[src/rtl/sequenciador_es.sv]
// I/O and disk sequencer: stalls the fetch for IN (user button) and disk reads, and drives OUT and HALT.
// Optional disk timeout is built only when SEQUENCIADOR_ES_HD_TIMEOUT_EN is defined.
module sequenciador_es #(
    parameter int DATA_W         = 32,
    parameter int TIMEOUT_CYCLES = 255
) (
    input  logic              clk,
    input  logic              rst_n,
    input  logic              sw_to_reg,
    input  logic              reg_to_disp,
    input  logic              halt,
    input  logic              hd_instr,
    input  logic [DATA_W-1:0] rs_data,
    input  logic [DATA_W-1:0] sw_data,
    input  logic              btn_enter,
    input  logic              hd_ack,
    input  logic [DATA_W-1:0] hd_rdata,
    output logic              pc_en,
    output logic              io_wr_en,
    output logic [DATA_W-1:0] io_wr_data,
    output logic              hd_req,
    output logic [DATA_W-1:0] disp_data,
    output logic              halted,
    output logic              hd_err,
    output logic [2:0]        dbg_state
);

    typedef enum logic [2:0] {
        ST_RUN     = 3'd0,
        ST_WAIT_IN = 3'd1,
        ST_HD_WAIT = 3'd2,
        ST_HD_DONE = 3'd3,
        ST_HALTED  = 3'd4
    } state_t;

    state_t            state_q, state_d;
    logic [DATA_W-1:0] disp_q, disp_d;
    logic [DATA_W-1:0] rdata_q, rdata_d;
    logic              btn_s1_q, btn_s2_q, btn_s3_q;
    logic              enter_edge;
    logic              timeout;

    // btn_s3_q remembers the previous synchronized level so a held button never counts as a press.
    assign enter_edge = btn_s2_q & ~btn_s3_q;

`ifdef SEQUENCIADOR_ES_HD_TIMEOUT_EN
    localparam logic [7:0] TMO_LAST = 8'(TIMEOUT_CYCLES - 1);

    logic [7:0] tmo_cnt_q, tmo_cnt_d;
    logic       hd_err_q, hd_err_d;

    // An hd_ack in the last allowed cycle takes precedence over the timeout.
    assign timeout = (state_q == ST_HD_WAIT) && !hd_ack && (tmo_cnt_q == TMO_LAST);

    always_comb begin
        tmo_cnt_d = tmo_cnt_q;
        hd_err_d  = hd_err_q;
        if (state_q != ST_HD_WAIT) begin
            tmo_cnt_d = 8'd0;
        end else if (!hd_ack) begin
            tmo_cnt_d = tmo_cnt_q + 8'd1;
        end
        if (timeout) begin
            hd_err_d = 1'b1;
        end
    end

    always_ff @(posedge clk or negedge rst_n) begin
        if (!rst_n) begin
            tmo_cnt_q <= 8'd0;
            hd_err_q  <= 1'b0;
        end else begin
            tmo_cnt_q <= tmo_cnt_d;
            hd_err_q  <= hd_err_d;
        end
    end

    assign hd_err = hd_err_q;
`else
    assign timeout = 1'b0;
    assign hd_err  = 1'b0;
`endif

    always_comb begin
        state_d    = state_q;
        disp_d     = disp_q;
        rdata_d    = rdata_q;
        pc_en      = 1'b0;
        io_wr_en   = 1'b0;
        io_wr_data = '0;
        hd_req     = 1'b0;
        halted     = 1'b0;
        unique case (state_q)
            ST_RUN: begin
                if (halt) begin
                    state_d = ST_HALTED;
                end else if (hd_instr) begin
                    state_d = ST_HD_WAIT;
                end else if (sw_to_reg) begin
                    state_d = ST_WAIT_IN;
                end else begin
                    pc_en = 1'b1;
                    if (reg_to_disp) begin
                        disp_d = rs_data;
                    end
                end
            end
            ST_WAIT_IN: begin
                if (enter_edge) begin
                    pc_en      = 1'b1;
                    io_wr_en   = 1'b1;
                    io_wr_data = sw_data;
                    state_d    = ST_RUN;
                end
            end
            ST_HD_WAIT: begin
                hd_req = 1'b1;
                if (hd_ack) begin
                    rdata_d = hd_rdata;
                    state_d = ST_HD_DONE;
                end else if (timeout) begin
                    pc_en   = 1'b1;
                    state_d = ST_RUN;
                end
            end
            ST_HD_DONE: begin
                pc_en      = 1'b1;
                io_wr_en   = 1'b1;
                io_wr_data = rdata_q;
                state_d    = ST_RUN;
            end
            ST_HALTED: begin
                halted = 1'b1;
            end
            default: begin
                state_d = ST_RUN;
            end
        endcase
    end

    always_ff @(posedge clk or negedge rst_n) begin
        if (!rst_n) begin
            state_q  <= ST_RUN;
            disp_q   <= '0;
            rdata_q  <= '0;
            btn_s1_q <= 1'b0;
            btn_s2_q <= 1'b0;
            btn_s3_q <= 1'b0;
        end else begin
            state_q  <= state_d;
            disp_q   <= disp_d;
            rdata_q  <= rdata_d;
            btn_s1_q <= btn_enter;
            btn_s2_q <= btn_s1_q;
            btn_s3_q <= btn_s2_q;
        end
    end

    assign disp_data = disp_q;
    assign dbg_state = state_q;

endmodule

[config.mk]
export PLATFORM = ihp-sg13g2
export DESIGN_NAME = sequenciador_es
export DESIGN_NICKNAME = d
export VERILOG_FILES = /design/src/rtl/sequenciador_es.sv
export SDC_FILE = /design/constraint.sdc
export NUM_CORES = 1
export LEC_CHECK = 0
export BUFFER_PORTS_ARGS = -buffer_cell sg13g2_buf_2
export CAP_MARGIN = 0
export CORE_AREA = 25 25 148 151
export CTS_BUF_LIST = sg13g2_buf_16
export DETAILED_ROUTE_END_ITERATION = 10
export DIE_AREA = 0 0 173 176
export PLACE_DENSITY = 0.69
export SETUP_SLACK_MARGIN = 0.05
export SLEW_MARGIN = 20
export SYNTH_ARGS = -nofsm -noshare
export SYNTH_HDL_FRONTEND = slang
export SYNTH_SLANG_ARGS = --single-unit
export TNS_END_PERCENT = 10
[constraint.sdc]
create_clock -name clk -period 1.2 [get_ports clk]
set_input_delay 0.06 -clock clk [delete_from_list [all_inputs] [get_ports clk]]
set_output_delay 0.06 -clock clk [all_outputs]
set_load 0.05 [all_outputs]
After elaboration in Yosys (flattened, before gate mapping)
Cells that the tools add are included.
{"block": "totals", "out_inout_bits": 72, "mem_bits_ro": 0, "word_cells": 39, "latchBits": 0, "ram_bits": 0, "inputBits": 104, "regBits": 70, "mem_count": 0}
{"block": "classes", "n_reduce_logical": 4, "mul": 0, "n_div": 0, "bitwise_logic": 6, "order_cmp": 0, "add_sub_neg": 0, "n_mux": 16, "n_eq_ne": 7, "shift": 0}
{"cell": "case mux 32 bit (2 select lines)", "n": 1}
{"cell": "two-way mux 32 bit", "n": 1}
{"cell": "two-way mux 3 bit", "n": 5}
{"cell": "case mux 3 bit (4 select lines)", "n": 1}
{"cell": "equality test 3 x 2 -> 1 bit (second input constant)", "n": 2}
{"cell": "two-way mux 1 bit", "n": 6}
{"cell": "NOT 1 bit", "n": 5}
{"cell": "AND reduction 5 bit", "n": 1}
{"cell": "!= test 2 bit (second input constant)", "n": 2}
{"cell": "!= test 4 bit (second input constant)", "n": 1}
{"cell": "AND reduction 4 bit", "n": 1}
{"cell": "equality test 3 x 1 -> 1 bit (second input constant)", "n": 1}
{"cell": "equality test 3 bit (second input constant)", "n": 1}
{"cell": "logical NOT 3 bit", "n": 1}
{"cell": "case mux 1 bit (3 select lines)", "n": 1}
{"cell": "case mux 1 bit (2 select lines)", "n": 1}
{"cell": "AND reduction 2 bit", "n": 1}
{"cell": "AND 1 bit", "n": 1}

Longest topological paths before layout
Gate-level depths: netlist of run 1.
{"block": "logic_depth", "ltp_word": 4, "ltp_mapped": 6, "depth_no_buf": 3}

Worst setup path after synthesis of run 1
Ideal clock, no wire load.
{"block": "synth_timing", "path_type": "reg2out", "from": "register state_q[1], in the netlist dbg_state[1]", "to": "output port io_wr_data[0]", "slack_ns": -0.108, "path_stages_with_launch": 6, "required_ns": 1.140, "path_buffers": 3, "arrival_time_ns": 1.248, "cell_sequence": "dfrbpq_1 buf_4 nand3_1 buf_1 buf_1 o21ai_1"}
{"block": "synth_via", "elab_chain_len": 2, "elab_cells_between_ends": 3, "classes_between": "eq/ne (2); mux (1)"}
{"element": "start: declaration", "line_no": "36", "text": "state_t state_q, state_d;"}
{"element": "start signal: assignment", "line_no": "150", "text": "state_q <= state_d;"}
{"element": "equality test 3 x 2 -> 1 bit / equality test 3 x 1 -> 1 bit (equally long branches)", "line_no": "93", "text": "unique case (state_q)"}
{"element": "case mux 32 bit (2 select lines) *", "line_no": "93"}
{"element": "end: declaration", "line_no": "20", "text": "output logic [DATA_W-1:0] io_wr_data,"}
Mark *: on every way between the ends. The rest lies on a longest branch, timed or not.

Worst setup path after layout of run 1
{"block": "layout_timing", "from": "register state_q[2], in the netlist dbg_state[2]", "to": "output port io_wr_data[24]"}
The elaborated chain is that of the path after synthesis.

==> metrics.txt, run 1 <==
worst skew pair latency=~0.21 ns; DRC Markers=0; Clock transition at path regs=about 0.02 ns; Slew Limit Fails=0; peak supply drop=between 9 and 10 mV; initial core utilization=39.8%; Setup Total Neg Slack=0 ns; first-pass iteration count of the detailed router=4; CP Class=reg -> out; Final ANT Viol Nets=0; Cell variety after synth=19; cell depth of the worst hold path=2; PortBufs=~170; CP most frequent cell=buf_8; die width=173 µm; initial antenna violation count=0; Hold Path End=rdata_q[25]$_DFFE_PN0P_; crit path cell chain=inv_2 -> nand3_1 -> buf_2 -> buf_8 -> buf_8 -> o21ai_1 -> buf_4; internal power=7450 µW; dominant cell by count in the synthesized netlist=dfrbpq_1; layout cell share with drive strength beyond 1=between 40% and 50%; r2r setup slk=between 0.1 and 0.15 ns; Util after Layout=roughly three fifths; Yosys reg bits=70; vias=2887; RSZ-0062 raised after global routing=yes; synthesized area per cell=approximately 21 µm²; total design power=a little under 10000 µW; Final Cell Area=~0.0092 mm²; Required @ worst endpoint=about 1.1 ns; Logic pwr share=approximately 22%; Setup Skew=0.00685 ns; pins over their fanout limit=1; pwr/cell area=approximately 1100 mW/mm²; Synth area leaders=dfrbpq_1, mux2_1, nand4_1; Final Hold Viols=0; max_cap viols=0; dpl cell area=between 0.007 and 0.008 mm²; Core Area=0.0148 mm²; RR Endpoint=disp_data[2]$_DFFE_PN0P_; switching power=around 2500 µW; RD Place Congestion=~0.60; Setup crit start=dbg_state[2]$_DFFE_PN0P_; final net count=621; share of the synthesized area in the top cell type=about 58%; fmax=857 MHz; Inserted Clock Buffers=17; Seq pwr share=around half; final wirelength=roughly 16000 µm; Metal2 layer wirelength in the final routing=roughly 7700 µm; Antenna Diode Count=0; Slowest Stage Delay on Critical Path=0.19 ns; GRT Residual Overflow=0; worst hold path type=in -> reg; yosys warns=1; Synth area leader=dfrbpq_1; switching share of power=between 20% and 30%; DRT iter0 DRCs=approximately 110; Rows=32; register area share after synthesis=between 50% and 60%; Synth top cells by count=dfrbpq_1, mux2_1, inv_1, nand4_1, o21ai_1; delay-heaviest family, CP=buffers and inverters; Tapcell Cnt=0; I/O pin total=approximately 180; routed vias/inst=5.45; crit path launch type=register; Final period util=approximately 100%; failing checks=fanout limit; kind of end point of the critical path=output port; Max FO, Critical Path=8; largest net degree at the start of global routing=17; Final WS setup=0.0326 ns; final HPWL from detailed placement=13400 µm; synthesized instance count=between 200 and 300; R2R Path Start=dbg_state[2]$_DFFE_PN0P_; Die ar.=approximately 0.030 mm²; Area growth, synth to finish=55.6%; Total Routing Usage GR=7.11%; pre-CTS setup slack=0.0153 ns; post-layout min period=1.17 ns; die height=176 µm; status=complete, but fails checks; Post-Syn Nets=approximately 390; worst rel slew slack=around nine tenths; Final setup viols=0; WL/cell=30.9 µm; number of global-route vias before repair=approximately 3200; Main synth FF type=dfrbpq_1; wire length on Metal4=297 µm; Syn Std Cell Area=0.00589 mm²; Clock Tree Buf Depth=2; Sink Count=70; Lkg Pwr=0.444 µW; hold path start=hd_rdata[25]; Clock power frac=between 20% and 30%; routed length on Metal3=8360 µm; global-route wire length before repair=roughly 24000 µm; crit path DAT=roughly 1.1 ns; Worst-Margin Slew=0.230 ns; CTS tree=done; H-tree depth=4; slowest CP cell=dfrbpq_2; worst path buffer plus inverter count=5; CTS Root Cell=buf_16; R2R depth=6
layout by cell type (no fill, tap or decap):
cell,instances
dfrbpq_1,66
buf_2,152
dlygate4sd3_1,1
tielo,1
a22oi_1,1
a21oi_1,2
nor2b_2,2
nand2b_1,2
nand2_1,2
buf_16,17
buf_4,35
nand3_1,4
mux2_1,64
nor2_2,1
inv_1,48
inv_2,1
nor3_1,3
buf_8,22
nor2b_1,2
nand4_1,32
o21ai_1,32
nor4_2,1
buf_1,31
dfrbpq_2,4
nor2_1,3
nand2_2,1
power groups by stage:
stage	clock network (µW)	logic [µW]	registers [µW]
2_1_floorplan	0	605	5610
3_3_place_gp	0	2140	4830
3_5_place_dp	0	2190	4830
4_1_cts	2930	2200	4840
5_1_grt	3030	2310	4920
6_report	2900	2190	4820
per-stage QoR:
| step | hold slack, ns | instances |
|---|---|---|
| after floorplan | 0.0922 | 282 |
| after global placement | 0.153 | 481 |
| after detailed placement | 0.156 | 481 |
| after CTS | 0.0184 | 525 |
| after global routing | 0.0126 | 530 |
| final | 0.0374 | 530 |
area by class of cell:
cell class	count	area, µm²
clock buffers	17	771
clock inverters	15	81.6
fillers	723	5640
inverters	34	187
multi-input cells	152	2030
flip-flops and latches	70	3440
tie cells	1	7.26
repair buffers	241	2650
state kept, by name, indices dropped and copies added, names as in the netlist:
register	cells
disp_data	32
rdata_q	32
dbg_state	3
btn_s1_q	1
btn_s2_q	1
btn_s3_q	1
how the worst max path moves through the flow:
stage,to,depth (start not counted)
2_1_floorplan,io_wr_data[0],5
3_3_place_gp,io_wr_data[29],6
3_5_place_dp,io_wr_data[24],6
4_1_cts,io_wr_data[18],6
5_1_grt,io_wr_data[19],7
6_report,io_wr_data[24],7
routing by layer:
layer	up-vias	track usage (%)	part of all wire (%)
Metal5	-	0	0
Metal4	0	0	1.8
Metal3	44	13.0	51
Metal1	1530	-	-
Metal2	1313	15.6	47
timing repair:
action | CTS | global route
setup buffers | 11 | 5
gates cloned | 0 | 0
gates resized for setup | 37 | 49
setup endpoints to repair | 35 | 81
hold buffers | 1 | 0
endpoints found under the hold margin | 1 | 0
pin swaps | 5 | 18
logic make-up after synthesis:
group                  share of synthesized area (%)
DFF                                             58.2
buffers and inverters                           7.39
other                                          0.123
muxes                                           19.7
and+or+nand+nor                                 9.15
AOI/OAI and AO/OA                               5.42
Power figures use the tool's default switching activity.
==> run 2, diff against run 1 <==
--- a/config.mk
+++ b/config.mk
@@ -10,3 +10,3 @@
 export CORE_AREA = 25 25 148 151
-export CTS_BUF_LIST = sg13g2_buf_16
+export CTS_BUF_LIST = sg13g2_buf_4
 export DETAILED_ROUTE_END_ITERATION = 10
==> constraint.sdc (replaced) <==
create_clock -name clk -period 1.2 [get_ports clk]
set_input_delay 0.36 -clock clk [delete_from_list [all_inputs] [get_ports clk]]
set_output_delay 0.36 -clock clk [all_outputs]
set_load 0.05 [all_outputs]
==> run 2 against run 1 <==
Compared with the run above:
- the flow finishes with violations (fanout limit, setup timing)
- sequential share of layout area grew 1.3 points
- register-to-register slack worse by 0.06 ns
- die area did not move
- critical path depth is 1 lower
- first-iteration DRC count down 17%
- sequential cell count unchanged
- count of clock-buffer cells in the layout stayed put
- fmax fell by 23%
- hold slack better by 0.13 ns
- final area down 3.4%
- via count decreased by 0.10%
- setup slack lost 0.35 ns
==> metrics.txt, run 2 (synthesized netlist as in run 1, its figures left out) <==
DRT iter0 DRCs=93 (-17%); H-tree depth=4 (unchanged); peak supply drop=17.2 mV (+73%); initial antenna violation count=0 (unchanged); Logic pwr share=27.6% (+5.5 points); final wirelength=16700 µm (+2.3%); pwr/cell area=918 mW/mm² (-15%); worst hold path type=in -> reg; crit path launch type=register; Required @ worst endpoint=0.84 ns (-0.30 ns); Rows=32 (unchanged); WL/cell=31.6 µm (+2.3%); total design power=8130 µW (-18%); Tapcell Cnt=0 (unchanged); fmax=658 MHz (-23%); dpl cell area=0.00796 mm² (+3.3%); Final ANT Viol Nets=0 (unchanged); most frequent cells in the layout=buf_2, dfrbpq_1, mux2_1; switching power=2200 µW (-11%); final HPWL from detailed placement=14000 µm (+4.0%); Clock transition at path regs=0.04 ns (+0.02 ns); failing checks=fanout limit, setup timing; vias=2884 (-0.10%); hold path start=btn_enter; crit path DAT=1.16 ns (+0.05 ns); Slew Limit Fails=0 (unchanged); kind of end point of the critical path=output port; Clock Tree Buf Depth=2 (unchanged); RSZ-0062 raised after global routing=yes; Final WS setup=-0.320 ns (-0.353 ns); R2R Path Start=dbg_state[0]$_DFFE_PN0P_; I/O pin total=176 (unchanged); post-layout min period=1.52 ns (+0.353 ns); Final period util=127% (+29 points); R2R depth=7 (+1); worst skew pair latency=0.28 ns (+0.07 ns); Sink Count=70 (unchanged); Clock power frac=13.2% (-16 points); r2r setup slk=0.08 ns (-0.06 ns); first-pass iteration count of the detailed router=4 (unchanged); Die ar.=0.0304 mm² (unchanged); Seq pwr share=59.1% (+10 points); Setup Total Neg Slack=-8.69 ns (-8.69 ns); die width=173 µm (unchanged); layout cell share with drive strength beyond 1=46.2% (+1.7 points); final net count=626 (+0.81%); max_cap viols=0 (unchanged); Total Routing Usage GR=7.32% (+0.21 points); CTS tree=done; Max FO, Critical Path=8 (unchanged); number of global-route vias before repair=3139 (-2.8%); routed vias/inst=5.44 (-0.10%); Setup Skew=0.00629 ns (-0.000556 ns); Area growth, synth to finish=50.3%; commonest non-fill, non-tap cell in the layout=buf_2; RR Endpoint=disp_data[22]$_DFFE_PN0P_; Core Area=0.0148 mm² (unchanged); Final Cell Area=0.00886 mm² (-3.4%); internal power=5930 µW (-20%); RD Place Congestion=0.609 (+2.3%); Hold Path End=btn_s1_q$_DFF_PN0_; switching share of power=27.1% (+2.2 points); DRC Markers=0 (unchanged); CP Class=reg -> out; FILL cells=750 (+3.7%); CTS Root Cell=buf_4; status=complete, but fails checks; Inserted Clock Buffers=17 (unchanged); worst rel slew slack=92.0% (+1.2 points); Lkg Pwr=0.452 µW (+1.9%); GRT Residual Overflow=0 (unchanged); Final Hold Viols=0 (unchanged); PortBufs=174 (unchanged); global-route wire length before repair=24200 µm (+2.7%); cell depth of the worst hold path=1 (-1); pins over their fanout limit=1 (unchanged); Antenna Diode Count=0 (unchanged); Worst-Margin Slew=0.200 ns (-0.0297 ns); largest net degree at the start of global routing=17 (unchanged); die height=176 µm (unchanged); initial core utilization=39.8% (unchanged); Final setup viols=37 (+37)
## run 2: area by class of cell
| cell class | count | area (µm²) | share of cell area [%] |
|---|---|---|---|
| sequential | 70 | 3430 | 38.8 |
| timing repair buffer | 246 | 2880 | 32.5 |
| multi-input combinational | 152 | 2040 | 23.1 |
| clock buffer | 17 | 247 | 2.79 |
| inverter | 34 | 191 | 2.15 |
| clock inverter | 10 | 54.4 | 0.615 |
| tie | 1 | 7.26 | 0.0820 |
## run 2: worst max path at each step
| stage | endpoint | depth (start not counted) | slack, ns | from |
|---|---|---|---|---|
| after floorplan | io_wr_data[0] | 5 | -0.19 | dbg_state[1]$_DFFE_PN0P_ |
| final | io_wr_data[1] | 6 | -0.32 | btn_s2_q$_DFF_PN0_ |
| after global placement | rdata_q[15]$_DFFE_PN0P_ | 5 | -0.07 | hd_ack |
| after global routing | io_wr_data[25] | 6 | -0.39 | dbg_state[2]$_DFFE_PN0P_ |
| after detailed placement | io_wr_data[10] | 6 | -0.09 | dbg_state[1]$_DFFE_PN0P_ |
| after CTS | io_wr_data[31] | 6 | -0.29 | btn_s2_q$_DFF_PN0_ |
## run 2: per-layer routing
layer | GRT usage (%) | up-vias | routed length [µm]
Metal2 | 15.6 | 1324 | 7630
Metal3 | 13.8 | 26 | 8970
Metal1 | - | 1534 | -
Metal4 | 0 | 0 | 137
Metal5 | 0 | - | 0
## run 2: what timing repair did
action                                  CTS  global route
setup buffers                             6             2
hold endpoints to repair                  0             0
gates resized for setup                  67            19
endpoints found under the setup margin   50           100
hold buffers                              0             0
cloned                                    0             0
pin swaps                                30            12
## run 2: per-stage QoR
stage | std cells | setup WS [ns] | utilization [%] | hold slack (ns)
floorplan | 282 | -0.194 | - | 0.184
global placement | 495 | -0.0740 | 53.8 | 0.194
detailed placement | 495 | -0.0911 | 53.8 | 0.201
CTS | 528 | -0.290 | 58.5 | 0.154
global route | 530 | -0.391 | 59.8 | 0.133
finish | 530 | -0.320 | 59.8 | 0.168
## run 2: critical path, stage by stage (launching register included)
cell and delay [ns]:
dfrbpq_1 0.18, nor2b_2 0.12, buf_8 0.10, buf_16 0.07
nand4_1 0.14, o21ai_1 0.10, buf_4 0.17
## run 2: power by group through the flow
stage / clock [µW] / sequential [µW] / combinational, µW
2_1_floorplan: 0 / 5610 / 608
4_1_cts: 1110 / 4820 / 2240
3_5_place_dp: 0 / 4850 / 2200
5_1_grt: 1210 / 4890 / 2380
6_report: 1070 / 4810 / 2250
3_3_place_gp: 0 / 4840 / 2190
==> run 3, diff against run 2 <==
- PLACE_DENSITY: 0.69 -> 0.72
==> run 3 against run 2 <==
Compared with the run above:
- the flow still finishes with violations (fanout limit, setup timing)
- total power fell by 0.35%
- first-iteration DRC count rose by 91%
- clock skew barely moved
- clock power barely moved
- fmax rose by 0.94%
- register-to-register slack barely moved
- die area did not move
- largest power group unchanged
- highest routed layer unchanged
==> metrics.txt, run 3 (synthesized netlist as in run 1, its figures left out) <==
status=complete, but fails checks; failing checks=fanout limit, setup timing; worst skew pair latency=0.28 ns (about the same); Setup Skew=0.00645 ns (+0.000159 ns); worst hold path type=in -> reg; final net count=612 (-2.2%); Slowest Stage Delay on Critical Path=0.20 ns (+0.02 ns); Die ar.=0.0304 mm² (unchanged); Lkg Pwr=0.463 µW (+2.4%); CTS Root Cell=buf_4; first-pass iteration count of the detailed router=4 (unchanged); Final WS setup=-0.306 ns (+0.0141 ns); fin cells=516 (-2.6%); Inserted Clock Buffers=17 (unchanged); DRC Markers=0 (unchanged); total design power=8100 µW (-0.35%); Critical Path End=io_wr_data[11]; RD Place Congestion=0.612 (+0.46%); # placed instances=485 (-2.0%); number of global-route vias before repair=3166 (+0.86%); worst rel slew slack=92.1% (+0.10 points); Setup crit start=dbg_state[1]$_DFFE_PN0P_; Final Cell Area=0.00864 mm² (-2.5%); Tapcell Cnt=0 (unchanged); max_cap viols=0 (unchanged); initial core utilization=39.8% (unchanged); Antenna Diode Count=0 (unchanged); CTS tree=done; Clock transition at path regs=0.04 ns (about the same); layout cell share with drive strength beyond 1=47.7% (+1.4 points); Rows=32 (unchanged); Post-CTS Hold Buffers=0 (unchanged); Area growth, synth to finish=46.6%; WL/cell=31.6 µm (+0.13%); Clock Tree Buf Depth=2 (unchanged); routed vias/inst=5.51 (+1.3%); worst path buffer plus inverter count=3 (unchanged); H-tree depth=4 (unchanged); Core Area=0.0148 mm² (unchanged); RR Endpoint=disp_data[20]$_DFFE_PN0P_; post-layout min period=1.51 ns (-0.0141 ns); pwr/cell area=938 mW/mm² (+2.2%); Final ANT Viol Nets=0 (unchanged); I/O pin total=176 (unchanged); WP depth=6 (unchanged); Final period util=125% (-1.2 points); dpl cell area=0.00793 mm² (-0.34%); Required @ worst endpoint=0.84 ns (about the same); largest net degree at the start of global routing=17 (unchanged); Final Hold Viols=0 (unchanged); Final setup viols=36 (-2.7%); die height=176 µm (unchanged); crit path launch type=register; CP most frequent cell=buf_4; slowest CP cell=dfrbpq_2; pins over their fanout limit=1 (unchanged); GRT Residual Overflow=0 (unchanged); R2R Path Start=dbg_state[0]$_DFFE_PN0P_; Sink Count=70 (unchanged); global-route wire length before repair=23800 µm (-1.5%); Util after Layout=58.3% (-1.5 points); CP Class=reg -> out; commonest non-fill, non-tap cell in the layout=buf_2; Max FO, Critical Path=8 (unchanged); R2R depth=6 (-1); RSZ-0062 raised after global routing=yes; delay-heaviest family, CP=buffers and inverters; r2r setup slk=0.09 ns (about the same); PortBufs=174 (unchanged); vias=2844 (-1.4%); DRT iter0 DRCs=178 (+91%); die width=173 µm (unchanged); kind of end point of the critical path=output port; Total Routing Usage GR=7.15% (-0.17 points); fmax=664 MHz (+0.94%); initial antenna violation count=0 (unchanged); Slew Limit Fails=0 (unchanged); final wirelength=16300 µm (-2.5%); Worst-Margin Slew=0.197 ns (-0.00254 ns); peak supply drop=14.1 mV (-18%); crit path cell chain=nor2_2 -> buf_8 -> buf_4 -> nand4_1 -> o21ai_1 -> buf_4; crit path DAT=1.15 ns (about the same); final HPWL from detailed placement=13300 µm (-4.5%); most frequent cells in the layout=buf_2, dfrbpq_1, mux2_1, buf_4, inv_1
-- run 3: cell count changes in the layout (fill, tap and decap cells not counted), sizes merged --
cell | before | now
buf | 263 | 249
-- run 3: how the worst min path moves through the flow --
stage,to,from,cells after the start
6_report,btn_s1_q$_DFF_PN0_,btn_enter,1
5_1_grt,btn_s1_q$_DFF_PN0_,btn_enter,1
4_1_cts,btn_s1_q$_DFF_PN0_,btn_enter,1
3_5_place_dp,btn_s2_q$_DFF_PN0_,btn_s1_q$_DFF_PN0_,0
3_3_place_gp,btn_s2_q$_DFF_PN0_,btn_s1_q$_DFF_PN0_,0
2_1_floorplan,btn_s2_q$_DFF_PN0_,btn_s1_q$_DFF_PN0_,0
-- run 3: per-layer routing --
metal | global-route usage (%) | routed length (µm)
Metal3 | 13.5 | 8600
Metal4 | 0 | 198
Metal5 | 0 | 0
Metal2 | 15.3 | 7520
-- run 3: through the flow --
stage	setup TNS [ns]	setup WS, ns	hold WS, ns
after global placement	-0.542	-0.0322	0.186
after CTS	-9.04	-0.309	0.159
final	-8.73	-0.306	0.170
after floorplan	-6.03	-0.194	0.184
after global routing	-12.29	-0.400	0.137
after detailed placement	-1.46	-0.0766	0.187
-- run 3: where the power goes --
part | internal [µW] | switching, µW
sequential | 4490 | 320
clock | 540 | 544
combinational | 882 | 1330
-- run 3: repair_timing --
action / in CTS / in global routing
gates resized for setup: 50 / 14
setup buffers: 2 / 2
pin swaps: 28 / 15
endpoints found under the setup margin: 37 / 69
endpoints found under the hold margin: 0 / 0
-- run 3: final cells by class --
| type | instances | area (µm²) |
|---|---|---|
| fill | 762 | 6170 |
| timing repair buffer | 232 | 2670 |
| sequential | 70 | 3430 |
| tie | 1 | 7.26 |
| clock inverter | 10 | 54.4 |
| multi-input combinational | 152 | 2030 |
| clock buffer | 17 | 247 |
| inverter | 34 | 187 |
